File: config.mk
export PLATFORM = asap7
export DESIGN_NAME = timecode_encoder
export DESIGN_NICKNAME = d
export VERILOG_FILES = /design/src/rtl/timecode_encoder.sv
export SDC_FILE = /design/constraint.sdc
export NUM_CORES = 1
export LEC_CHECK = 0
export BUFFER_PORTS_ARGS = -buffer_cell BUFx2_ASAP7_75t_R
export CAP_MARGIN = 20
export CORE_MARGIN = 1.5
export CORE_UTILIZATION = 54
export CORNER = BC
export CTS_CLUSTER_DIAMETER = 20
export DETAILED_ROUTE_END_ITERATION = 10
export PLACE_DENSITY = 0.83
export SETUP_SLACK_MARGIN = 5.0
export SLEW_MARGIN = 40
export SYNTH_ARGS = -nofsm -noshare
export SYNTH_HDL_FRONTEND = slang
export SYNTH_SLANG_ARGS = --single-unit
File: constraint.sdc
# times in ps, capacitances in fF
create_clock -name clk -period 360 [get_ports clk]
set_input_delay 72 -clock clk [delete_from_list [all_inputs] [get_ports clk]]
set_output_delay 72 -clock clk [all_outputs]
set_load 3 [all_outputs]
File: src/rtl/timecode_encoder.sv
// timecode_encoder: assembles the 80-bit timecode packet from discrete
// hours/minutes/seconds/frames/user fields.
// The packet checksum makes the bytes of bits [63:0] sum to 8'hFF.
// One byte is summed per cycle. The finished packet is held on a valid/ready output.
// Optional build macro TC_RANGE_CHECK_EN: when defined, out-of-range field
// sets are consumed, dropped, and flagged with a one-cycle err pulse.
module timecode_encoder #(
    parameter logic FLAG_VAL    = 1'b1,
    parameter int   FRAME_LIMIT = 30
) (
    input  logic        clk,
    input  logic        rst,
    input  logic        in_valid,
    output logic        in_ready,
    input  logic [3:0]  hours,
    input  logic [6:0]  minutes,
    input  logic [6:0]  seconds,
    input  logic [23:0] frames,
    input  logic [28:0] user_bits,
    output logic [79:0] timecode,
    output logic        out_valid,
    input  logic        out_ready,
    output logic        busy,
    output logic        err
);

    typedef enum logic [1:0] {IDLE, SUM, SEAL, SEND} state_t;

    state_t      state_q, state_d;
    logic [79:0] tc_q, tc_d;
    logic [7:0]  acc_q, acc_d;
    logic [2:0]  idx_q, idx_d;
    logic        out_valid_q, out_valid_d;
    logic        err_q, err_d;
    logic        range_bad;
    logic [6:0]  byte_lsb;

    // Field range check: compiled in only with the optional feature.
`ifdef TC_RANGE_CHECK_EN
    assign range_bad = (minutes > 7'd59) || (seconds > 7'd59) ||
                       (frames >= 24'(FRAME_LIMIT));
`else
    assign range_bad = 1'b0;
`endif

    // Bit offset of the byte summed in the current SUM cycle.
    assign byte_lsb = {1'b0, idx_q, 3'b000};

    // Next-state logic: latch, sum bytes 1..7, seal the checksum, then hold for handshake.
    always_comb begin
        state_d     = state_q;
        tc_d        = tc_q;
        acc_d       = acc_q;
        idx_d       = idx_q;
        out_valid_d = out_valid_q;
        err_d       = 1'b0;
        case (state_q)
            IDLE: begin
                if (in_valid) begin
                    if (range_bad) begin
                        err_d = 1'b1;
                    end else begin
                        tc_d    = {FLAG_VAL, hours, minutes, seconds, frames, user_bits, 8'h00};
                        acc_d   = 8'h00;
                        idx_d   = 3'd1;
                        state_d = SUM;
                    end
                end
            end
            SUM: begin
                acc_d = acc_q + tc_q[byte_lsb +: 8];
                idx_d = idx_q + 3'd1;
                if (idx_q == 3'd7) state_d = SEAL;
            end
            SEAL: begin
                tc_d[7:0]   = 8'hFF - acc_q;
                out_valid_d = 1'b1;
                state_d     = SEND;
            end
            SEND: begin
                if (out_ready) begin
                    out_valid_d = 1'b0;
                    state_d     = IDLE;
                end
            end
            default: state_d = IDLE;
        endcase
    end

    // State and output registers; reset abandons any packet in flight.
    always_ff @(posedge clk) begin
        if (!rst) begin
            state_q     <= IDLE;
            tc_q        <= '0;
            acc_q       <= '0;
            idx_q       <= '0;
            out_valid_q <= 1'b0;
            err_q       <= 1'b0;
        end else begin
            state_q     <= state_d;
            tc_q        <= tc_d;
            acc_q       <= acc_d;
            idx_q       <= idx_d;
            out_valid_q <= out_valid_d;
            err_q       <= err_d;
        end
    end

    assign in_ready  = (state_q == IDLE);
    assign busy      = (state_q != IDLE);
    assign timecode  = tc_q;
    assign out_valid = out_valid_q;
`ifdef TC_RANGE_CHECK_EN
    assign err = err_q;
`else
    assign err = 1'b0;
`endif

endmodule

==> results of run 1 <==
## placed cells by master (no fill, tap or decap), drive strengths merged, types with 6 or more instances in the layout
cell	instances
BUF	178
OA211	105
INV	104
DFFHQN	94
OR2	72
NAND2	45
AO21	23
AND2	19
OR3	17
AND3	15
OA21	14
AO32	9
NOR2	7
AOI21	6
## power groups by stage
stage | clock network (uW) | registers [uW] | logic [uW]
after floorplan | 0 | 460 | 239
after global placement | 0 | 463 | 300
after detailed placement | 0 | 463 | 303
after CTS | 239 | 448 | 304
after global routing | 249 | 450 | 318
final | 238 | 448 | 305
## how the worst min path moves through the flow
| stage | start | endpoint |
|---|---|---|
| global route | user_bits[25] | timecode[33] |
| CTS | minutes[3] | timecode[71] |
| global placement | acc_q[5] | acc_q[5] |
| finish | seconds[5] | timecode[66] |
| detailed placement | acc_q[5] | acc_q[5] |
| floorplan | acc_q[5] | acc_q[5] |
## per-stage QoR
step | util, % | hold slack (ps)
global route | 65.4 | 36.6
floorplan | - | 43.1
global placement | 64.0 | 45.3
finish | 65.4 | 40.3
CTS | 65.4 | 38.4
detailed placement | 64.0 | 45.6
## cells by family (layout without fill, tap and decap cells)
group / after synthesis / in the layout
xor+xnor: 2 / 2
flops: 94 / 94
compound gates: 169 / 169
other cells: 1 / 1
simple gates: 186 / 186
fa+ha+maj: 3 / 3
buf+inv: 142 / 282
## per-layer routing
layer / up-vias / global-route usage, % / routed length, um
M3: 428 / 19.5 / 839
M4: 118 / 3.98 / 199
M5: 0 / 5.16 / 125
M6: 0 / 0 / 0
M2: 3074 / 21.0 / 606
M1: 2277 / - / -
M7: - / 0 / 0
## layout make-up
type	instances	area share, %
Tie cell	1	0.0513
Multi-Input combinational cell	360	43.3
Clock inverter	4	0.393
Tap cell	84	2.87
Timing Repair Buffer	166	14.5
Inverter	100	5.15
Sequential cell	94	32.2
Clock buffer	12	1.62
## worst reg2reg max path, stage delays in order (launching register included)
cell	delay, ps
DFFHQNx1	54
INVx2	23
OA211x2	37
OR3x1	28
AO33x2	32
AO21x2	25
AO221x1	28
OA211x2	34
OA21x2	20
OR5x1	30
## flip-flops by register name (all words and copies together) (netlist names)
register	count
state_q	2
idx_q	3
acc_q	8
out_valid	1
timecode	80
==> out/results.md, run 1 <==
| Result | Value | Unit |
| --- | --- | --- |
| Combinational family with the most area after synthesis | compound AO/OA/AOI/OAI gates | - |
| Most frequently used flop master after synthesis | DFFHQNx1 | - |
| Fraction of layout cells with a size suffix above 1 | 54.5 | % |
| Register clock-pin slew on the reported worst setup and hold paths | 21 | ps |
| Vias in the first global route | 5468 | - |
| Placed Cells incl. Taps | 805 | - |
| Clock sink count | 94 | - |
| Footprint of the multi-input gates | 36.9 | um2 |
| Switching power as a share of total power | 31.0 | % |
| Tightest Pin Transition | 110 | ps |
| Maximum fanout along the worst path | 13 | - |
| Synthesized area divided by synthesized cell count | 0.121 | um2 |
| CP Capture Type | register | - |
| Compound-cell area share of the yosys netlist | 27.1 | % |
| Routability-driven placement congestion ratio | 0.577 | - |
| Non-filler cells in the finished layout | 821 | - |
| Tot GR Track Use | 10.1 | % |
| GRT overflow | 0 | - |
| Total DRC errors in the routed layout | 0 | - |
| Unique cell type count in the Yosys netlist | 35 | - |
| Longest individual stage delay on the worst path | 54 | ps |
| Required time at the worst-slack endpoint | 408 | ps |
| Relative slew slack | 65.5 | % |
| Final worst setup slack | 49.1 | ps |
| Chip width | 14.5 | um |
| Routed wire per std cell | 2.16 | um |
| Worst hold path type | input port to register | - |
| Clock latency reported for the late side of the worst-skew pair | 49 | ps |
| Count of input and output buffers | 157 | - |
| Max-capacitance violation count | 0 | - |
| Synthesized netlist cell count | 597 | - |
| Number of gates on the worst path with buffers counted | 9 | - |
| Share of flip-flops with an asynchronous set or reset | 0 | % |
| Worst clock skew | 2.94 | ps |
| Syn Std Cell Area | 72.0 | um2 |
| Final-stage net count | 808 | - |
| IR drop worst, VDD | 3890 | uV |
| Number of stages on the worst hold path | 2 | - |
| CTS buffer count | 9 | - |
| Gate family responsible for the most delay along the worst path | compound AO/OA/AOI/OAI gates | - |
| Non-Filler Cell Area, Final | 85.2 | um2 |
| Aggregate negative setup slack | 0 | ps |
| First-pass GRT wire length | 2740 | um |
| Final Critical Period | 311 | ps |
| Drt total wl | 1770 | um |
| Instance area after placement | 83.5 | um2 |
| DR vias/cell | 7.18 | - |
| Top cells by count, synth | OA211x2, INVx1, DFFHQNx1, OR2x2, NAND2x1 | - |
| Post-CTS setup repair buffer count | 0 | - |
| Power density over the cells | 11600 | mW/mm2 |
| Reg2reg path depth | 9 | - |
| Cell seen most often among critical-path stages | OA211x2 | - |
| Die Y-Extent | 14.5 | um |
| Number of nets still failing antenna checks after routing | 0 | - |
| Synthesized Nets | 673 | - |
| Critical Path Source Type | register | - |
| Number of buffers inserted by hold repair at cts | 0 | - |
| Cell types with the largest area share after synthesis | DFFHQNx1, OA211x2, OR2x2 | - |
| Start point of the critical path | idx_q[2] | - |
| Buffer type at the clock tree root | BUFx4 | - |
| Antenna cells | 0 | - |
| Post-synthesis register bit count | 94 | - |
| Largest net degree at the start of global routing | 60 | - |
| Top cell type's share of synthesized area | 38.1 | % |
| Launch point of the worst reg-to-reg path | idx_q[2] | - |
| Category of the most critical setup path | register to register | - |
| Simple-gate share of the synthesized area | 23.1 | % |
| Largest area contributor in the synthesized netlist | DFFHQNx1 | - |
| Die ar. | 212 | um2 |
| Worst setup path end | acc_q[7] | - |
| Final-layout fill cell count | 711 | - |
| Slew Viols, Final | 0 | - |
| Internal power | 683 | uW |
| Worst-case clock buffer depth | 2 | - |
| Estimated wirelength of the detail-placed design | 1400 | um |
| Clock tree from TritonCTS | built | - |
| Io pins | 159 | - |
| Data arrival, critical path | 359 | ps |
| Initial DRC Count | 189 | - |
| Post-synthesis adder-cell area fraction | 0.648 | % |
| Area growth from synthesis to layout | 18.4 | % |
| Via count | 5897 | - |
| Clock Power Share | 24.0 | % |
| Xor-xnor portion of the synthesized cell area | 0.446 | % |
| Slowest CP cell | DFFHQNx1 | - |
| Number of hold violations in the final report | 0 | - |
| Logic gate share of total power | 30.8 | % |
| Outcome | complete, no violations | - |
| Seq pwr share | 45.2 | % |
| Peak clock frequency supported by timing | 3220 | MHz |
| Worst-case setup slack after placement | 49.0 | ps |
| Part of the Yosys area used for sequential elements | 38.1 | % |
| Length of the first detailed-routing pass in iterations | 4 | - |
| Fin crit share | 86.3 | % |
| Net switching power | 308 | uW |
| Critical path cell sequence | INVx2 > OA211x2 > OR3x1 > AO33x2 > AO21x2 > AO221x1 > OA211x2 > OA21x2 > OR5x1 | - |
| Warnings, synthesis | 1 | - |
| Worst Path Buf+Inv | 1 | - |
| Leakage power figure | 0.0563 | uW |
| Setup slack, reg-to-reg | 49 | ps |
| RSZ-0062 raised after global routing | false | - |
| Number of cells upsized or downsized after cts | 0 | - |
| Capturing point of the worst reg2reg path | acc_q[7] | - |
| # setup viols final | 0 | - |
| Number of placement rows | 42 | - |
| Standard cell core area | 130 | um2 |
| Initial standard-cell utilization of the core | 55.2 | % |
| CTS HTree Levels | 3 | - |
| Sequential standard cell area | 27.4 | um2 |
| Most common cell in the netlist | OA211x2 | - |
| Total power after layout | 991 | uW |
Power figures use the tool's default switching activity.
==> run 2, diff against run 1 <==
PLACE_DENSITY = 0.8   (was 0.83)
RECOVER_POWER = 25   (was default)
TNS_END_PERCENT = 10   (was default)
==> run 2 against run 1 <==
Against the previous run: via count barely moved; combinational power about the same; hold slack lost 0.48 ps; critical path type unchanged; register-to-register slack got worse by 9 ps; worst setup slack worse by 9.3 ps; sequential power is essentially flat; flip-flop and latch count unchanged.
==> out/results.md, run 2 (synthesis gave the netlist of run 1 again) <==
| Result | Value | Unit |
| --- | --- | --- |
| Total DRC errors in the routed layout | 0 | - |
| IR drop worst, VDD | 3870 | uV |
| Number of stages on the worst hold path | 2 | - |
| Peak clock frequency supported by timing | 3120 | MHz |
| Tightest Pin Transition | 124 | ps |
| Number of flip-flops in the largest register | 80 | - |
| First-pass GRT wire length | 2730 | um |
| Footprint of the multi-input gates | 36.9 | um2 |
| Final-stage net count | 809 | - |
| Antenna cells | 0 | - |
| Clock Power Share | 23.1 | % |
| Register clock-pin slew on the reported worst setup and hold paths | 22 | ps |
| Max-capacitance violation count | 0 | - |
| Area growth from synthesis to layout | 18.4 | % |
| Routed wire per std cell | 2.15 | um |
| Leading cell types in the layout, fill and taps excluded | BUFx2, OA211x2, INVx1 | - |
| Estimated wirelength of the detail-placed design | 1390 | um |
| Largest net degree at the start of global routing | 67 | - |
| Number of placement rows | 42 | - |
| Initial standard-cell utilization of the core | 55.2 | % |
| Slowest CP cell | DFFHQNx1 | - |
| CTS buffer count | 9 | - |
| Via count | 5892 | - |
| Net switching power | 308 | uW |
| Reg2reg path depth | 12 | - |
| Category of the most critical setup path | register to register | - |
| Vias in the first global route | 5526 | - |
| Outcome | complete, no violations | - |
| Fraction of layout cells with a size suffix above 1 | 54.6 | % |
| Logic gate share of total power | 30.9 | % |
| Critical path cell sequence | NAND2x1 > OA211x2 > OR3x1 > AND3x1 > INVx1 > FAx1 > OA31x2 > OA21x2 > AO211x2 > AOI21x1 > OR3x1 > AOI221x1 | - |
| Cell seen most often among critical-path stages | OR3x1 | - |
| # setup viols final | 0 | - |
| Seq pwr share | 45.9 | % |
| Standard cell core area | 130 | um2 |
| Tot GR Track Use | 10.1 | % |
| Aggregate negative setup slack | 0 | ps |
| Worst Hold Endpoint | timecode[69] | - |
| Number of hold violations in the final report | 0 | - |
| Relative slew slack | 61.2 | % |
| Required time at the worst-slack endpoint | 396 | ps |
| Capturing point of the worst reg2reg path | acc_q[6] | - |
| Internal power | 673 | uW |
| Clock latency reported for the late side of the worst-skew pair | 50 | ps |
| DR vias/cell | 7.17 | - |
| RSZ-0062 raised after global routing | false | - |
| Data arrival, critical path | 356 | ps |
| Worst clock skew | 3.63 | ps |
| CP Capture Type | register | - |
| Launch point of the worst reg-to-reg path | idx_q[0] | - |
| Buffer type at the clock tree root | BUFx4 | - |
| Clock tree from TritonCTS | built | - |
| Setup slack, reg-to-reg | 40 | ps |
| Final Critical Period | 320 | ps |
| Sequential standard cell area | 27.4 | um2 |
| Chip width | 14.5 | um |
| Number of nets still failing antenna checks after routing | 0 | - |
| Routability-driven placement congestion ratio | 0.584 | - |
| Initial DRC Count | 172 | - |
| Number of buffers inserted by hold repair at cts | 0 | - |
| Slew Viols, Final | 0 | - |
| Worst hold start | minutes[1] | - |
| Longest individual stage delay on the worst path | 73 | ps |
| Final-layout fill cell count | 725 | - |
| Drt total wl | 1770 | um |
| Count of input and output buffers | 157 | - |
| Die Y-Extent | 14.5 | um |
| Switching power as a share of total power | 31.4 | % |
| CTS HTree Levels | 3 | - |
| Power density over the cells | 11500 | mW/mm2 |
| GRT overflow | 0 | - |
| Total power after layout | 981 | uW |
| Clock sink count | 94 | - |
| Fin crit share | 88.9 | % |
| Most common library cell in the layout ignoring fill and taps | BUFx2 | - |
| Critical Path Source Type | register | - |
| Post-CTS setup repair buffer count | 0 | - |
| Length of the first detailed-routing pass in iterations | 4 | - |
| Io pins | 159 | - |
| Die ar. | 212 | um2 |
| Number of cells upsized or downsized after cts | 0 | - |
| Maximum fanout along the worst path | 15 | - |
| Worst hold path type | input port to register | - |
| Leakage power figure | 0.0562 | uW |
| Worst-case clock buffer depth | 2 | - |
-- run 2: cell types whose count changed in the layout (fill, tap and decap cells not counted) --
cell and delta:
BUFx3 +1, INVx5 +2, BUFx4f +1, INVx6 -1
INVx3 -1, BUFx12 -1
-- run 2: how the worst max path moves through the flow --
stage                           to  cells past startpoint      from
after floorplan           acc_q[7]                     10  idx_q[2]
after global routing      acc_q[6]                     12  idx_q[0]
after global placement    acc_q[7]                     10  idx_q[0]
after CTS                 acc_q[6]                     12  idx_q[0]
after detailed placement  acc_q[7]                     10  idx_q[0]
final                     acc_q[6]                     12  idx_q[0]
-- run 2: power by group through the flow --
stage / registers, uW / logic, uW / clock network (uW)
floorplan: 460 / 239 / 0
global placement: 465 / 298 / 0
detailed placement: 465 / 302 / 0
CTS: 451 / 303 / 228
global route: 452 / 316 / 239
finish: 451 / 304 / 227
-- run 2: per-layer routing --
metal	track usage (%)	part of all wire [%]	vias up	wire length, um
M6	0	0	0	0
M1	-	-	2279	-
M2	20.7	35	3048	621
M5	4.95	6.9	0	123
M4	3.98	11	117	195
M7	0	0	-	0
M3	19.8	47	448	830
-- run 2: stage by stage --
step	hold WS [ps]	instance area, um2	setup WS (ps)	util [%]	std cells
6_report	39.8	85.2	39.8	65.3	822
5_1_grt	36.8	85.2	29.0	65.3	822
4_1_cts	38.5	85.2	42.0	65.3	822
3_5_place_dp	45.4	83.6	43.7	64.1	806
3_3_place_gp	45.4	83.6	46.9	64.1	806
2_1_floorplan	43.1	72.0	60.0	-	597
-- run 2: area by class of cell --
class,instances,share of cell area (%)
repair buffers,167,14.6
inverters,100,5.15
tie cells,1,0.0513
clock inverters,4,0.411
multi-input cells,360,43.3
well taps,84,2.87
clock buffers,12,1.49
flip-flops and latches,94,32.2
-- run 2: worst max-delay path: cells and delay by family, from the launching register on --
kind	cells	cell delay [ps]
AO/OA/AOI/OAI	6	117
AND/OR/NAND/NOR	4	78
flip-flops	1	73
adder cells (fa/ha/maj)	1	27
buffers and inverters	1	9
==> run 3, diff against run 2 <==
RECOVER_POWER = 100   (was 25)
==> run 3 against run 2 <==
Against the previous run: non-clock buffer count did not move; utilization shrank 0.12 points; global-route usage stayed put; combinational power about the same; critical path type unchanged; hold slack about the same; cell count unchanged; total power increased by 0.13%; maximum frequency is essentially flat; largest cell class unchanged; register-to-register slack about the same; highest routed layer unchanged; clock skew about the same.
==> out/results.md, run 3 (synthesis gave the netlist of run 1 again) <==
| Result | Value | Unit |
| --- | --- | --- |
| Clock sink count | 94 | - |
| Die ar. | 212 | um2 |
| # setup viols final | 0 | - |
| Largest net degree at the start of global routing | 67 | - |
| Required time at the worst-slack endpoint | 408 | ps |
| Seq pwr share | 45.9 | % |
| Worst-case clock buffer depth | 2 | - |
| Number of hold violations in the final report | 0 | - |
| Worst-case setup slack after placement | 43.7 | ps |
| CTS HTree Levels | 3 | - |
| Wire length on M2 | 620 | um |
| Chip width | 14.5 | um |
| Number of flip-flops in the largest register | 80 | - |
| Die Y-Extent | 14.5 | um |
| Final-stage net count | 809 | - |
| Category of the most critical setup path | register to register | - |
| Max-capacitance violation count | 0 | - |
| Peak clock frequency supported by timing | 3120 | MHz |
| First-pass GRT wire length | 2730 | um |
| Maximum fanout along the worst path | 15 | - |
| Via count | 5890 | - |
| Relative slew slack | 37.5 | % |
| GRT overflow | 0 | - |
| Number of cells upsized or downsized after cts | 0 | - |
| Vias in the first global route | 5526 | - |
| DR top layer | M5 | - |
| Critical Path Source Type | register | - |
| Data arrival, critical path | 368 | ps |
| Outcome | complete, no violations | - |
| Tot GR Track Use | 10.1 | % |
| Routability-driven placement congestion ratio | 0.584 | - |
| Io pins | 159 | - |
| Post-CTS setup repair buffer count | 0 | - |
| CP Capture Type | register | - |
| M3 Routed Length | 831 | um |
| Leakage power figure | 0.0560 | uW |
| Register clock-pin slew on the reported worst setup and hold paths | 22 | ps |
| Worst clock skew | 3.61 | ps |
| Leading cell types in the layout, fill and taps excluded | BUFx2, OA211x2, INVx1 | - |
| Worst hold path type | input port to register | - |
| DR vias/cell | 7.17 | - |
| Buffer type at the clock tree root | BUFx4 | - |
| Slew Viols, Final | 0 | - |
| IR drop worst, VDD | 3880 | uV |
| Internal power | 675 | uW |
| Standard cell core area | 130 | um2 |
| Final Critical Period | 320 | ps |
| Routed wire per std cell | 2.16 | um |
| Final worst setup slack | 39.7 | ps |
| Number of placement rows | 42 | - |
| Drt total wl | 1770 | um |
| Total DRC errors in the routed layout | 0 | - |
| Switching power as a share of total power | 31.3 | % |
| Final-layout fill cell count | 729 | - |
| Clock latency reported for the late side of the worst-skew pair | 50 | ps |
| RSZ-0062 raised after global routing | false | - |
| Fraction of layout cells with a size suffix above 1 | 54.5 | % |
| Tightest Pin Transition | 200 | ps |
| Clock tree from TritonCTS | built | - |
| Fin crit share | 89.0 | % |
| Length of the first detailed-routing pass in iterations | 4 | - |
| Initial standard-cell utilization of the core | 55.2 | % |
| Count of input and output buffers | 157 | - |
| Number of nets still failing antenna checks after routing | 0 | - |
| CTS buffer count | 9 | - |
| Routed wl M4 | 196 | um |
| Estimated wirelength of the detail-placed design | 1390 | um |
| Power density over the cells | 11500 | mW/mm2 |
| Clock Power Share | 23.1 | % |
| Aggregate negative setup slack | 0 | ps |
| Most common library cell in the layout ignoring fill and taps | BUFx2 | - |
| Number of buffers inserted by hold repair at cts | 0 | - |
| Net switching power | 308 | uW |
| Antenna cells | 0 | - |
| Initial DRC Count | 190 | - |
| Logic gate share of total power | 31.0 | % |
| Area growth from synthesis to layout | 18.2 | % |
[run 3: final cells by class]
cell class | count | area (um2) | share of cell area, %
Multi-Input combinational cell | 360 | 36.9 | 43.3
Timing Repair Buffer | 167 | 12.3 | 14.4
Inverter | 100 | 4.39 | 5.16
Tap cell | 84 | 2.45 | 2.88
Sequential cell | 94 | 27.4 | 32.2
Tie cell | 1 | 0.0437 | 0.0514
Clock buffer | 12 | 1.27 | 1.49
Clock inverter | 4 | 0.350 | 0.411
[run 3: layer usage]
layer,up-vias,global-route usage (%)
M1,2279,-
M2,3038,20.7
M3,456,19.8
M4,117,3.98
M5,0,4.95
M6,0,0
M7,-,0
[run 3: path summary, 6_finish.rpt]
kind / slack, ps / depth (start not counted) / end / from
max reg2reg: 40 / 8 / acc_q[7] / idx_q[0]
min reg2reg: 46 / 2 / out_valid / out_valid
max: 40 / 8 / acc_q[7] / idx_q[0]
min: 40 / 2 / timecode[69] / minutes[1]
[run 3: metrics by stage]
stage | hold slack [ps] | power (uW) | util (%) | instance area, um2 | std cells
5_1_grt | 36.8 | 1010 | 65.2 | 85.1 | 822
4_1_cts | 38.5 | 982 | 65.3 | 85.2 | 822
2_1_floorplan | 43.1 | 699 | - | 72.0 | 597
6_report | 39.8 | 983 | 65.2 | 85.1 | 822
3_3_place_gp | 45.4 | 763 | 64.1 | 83.6 | 806
3_5_place_dp | 45.4 | 767 | 64.1 | 83.6 | 806
[run 3: power by group through the flow]
stage                     Sequential (uW)  Clock, uW  Combinational, uW
after global routing                  452        239                317
after detailed placement              465          0                302
final                                 451        227                305
after floorplan                       460          0                239
after global placement                465          0                298
after CTS                             451        228                303
[run 3: worst max-delay path: stages (launching register included)]
cell and delay, ps:
DFFHQNx1 76, INVx1 32, OR3x1 35, AO33x2 31
AO21x1 29, AO221x1 30, OA211x2 34, OA21x2 19
OR5x1 30
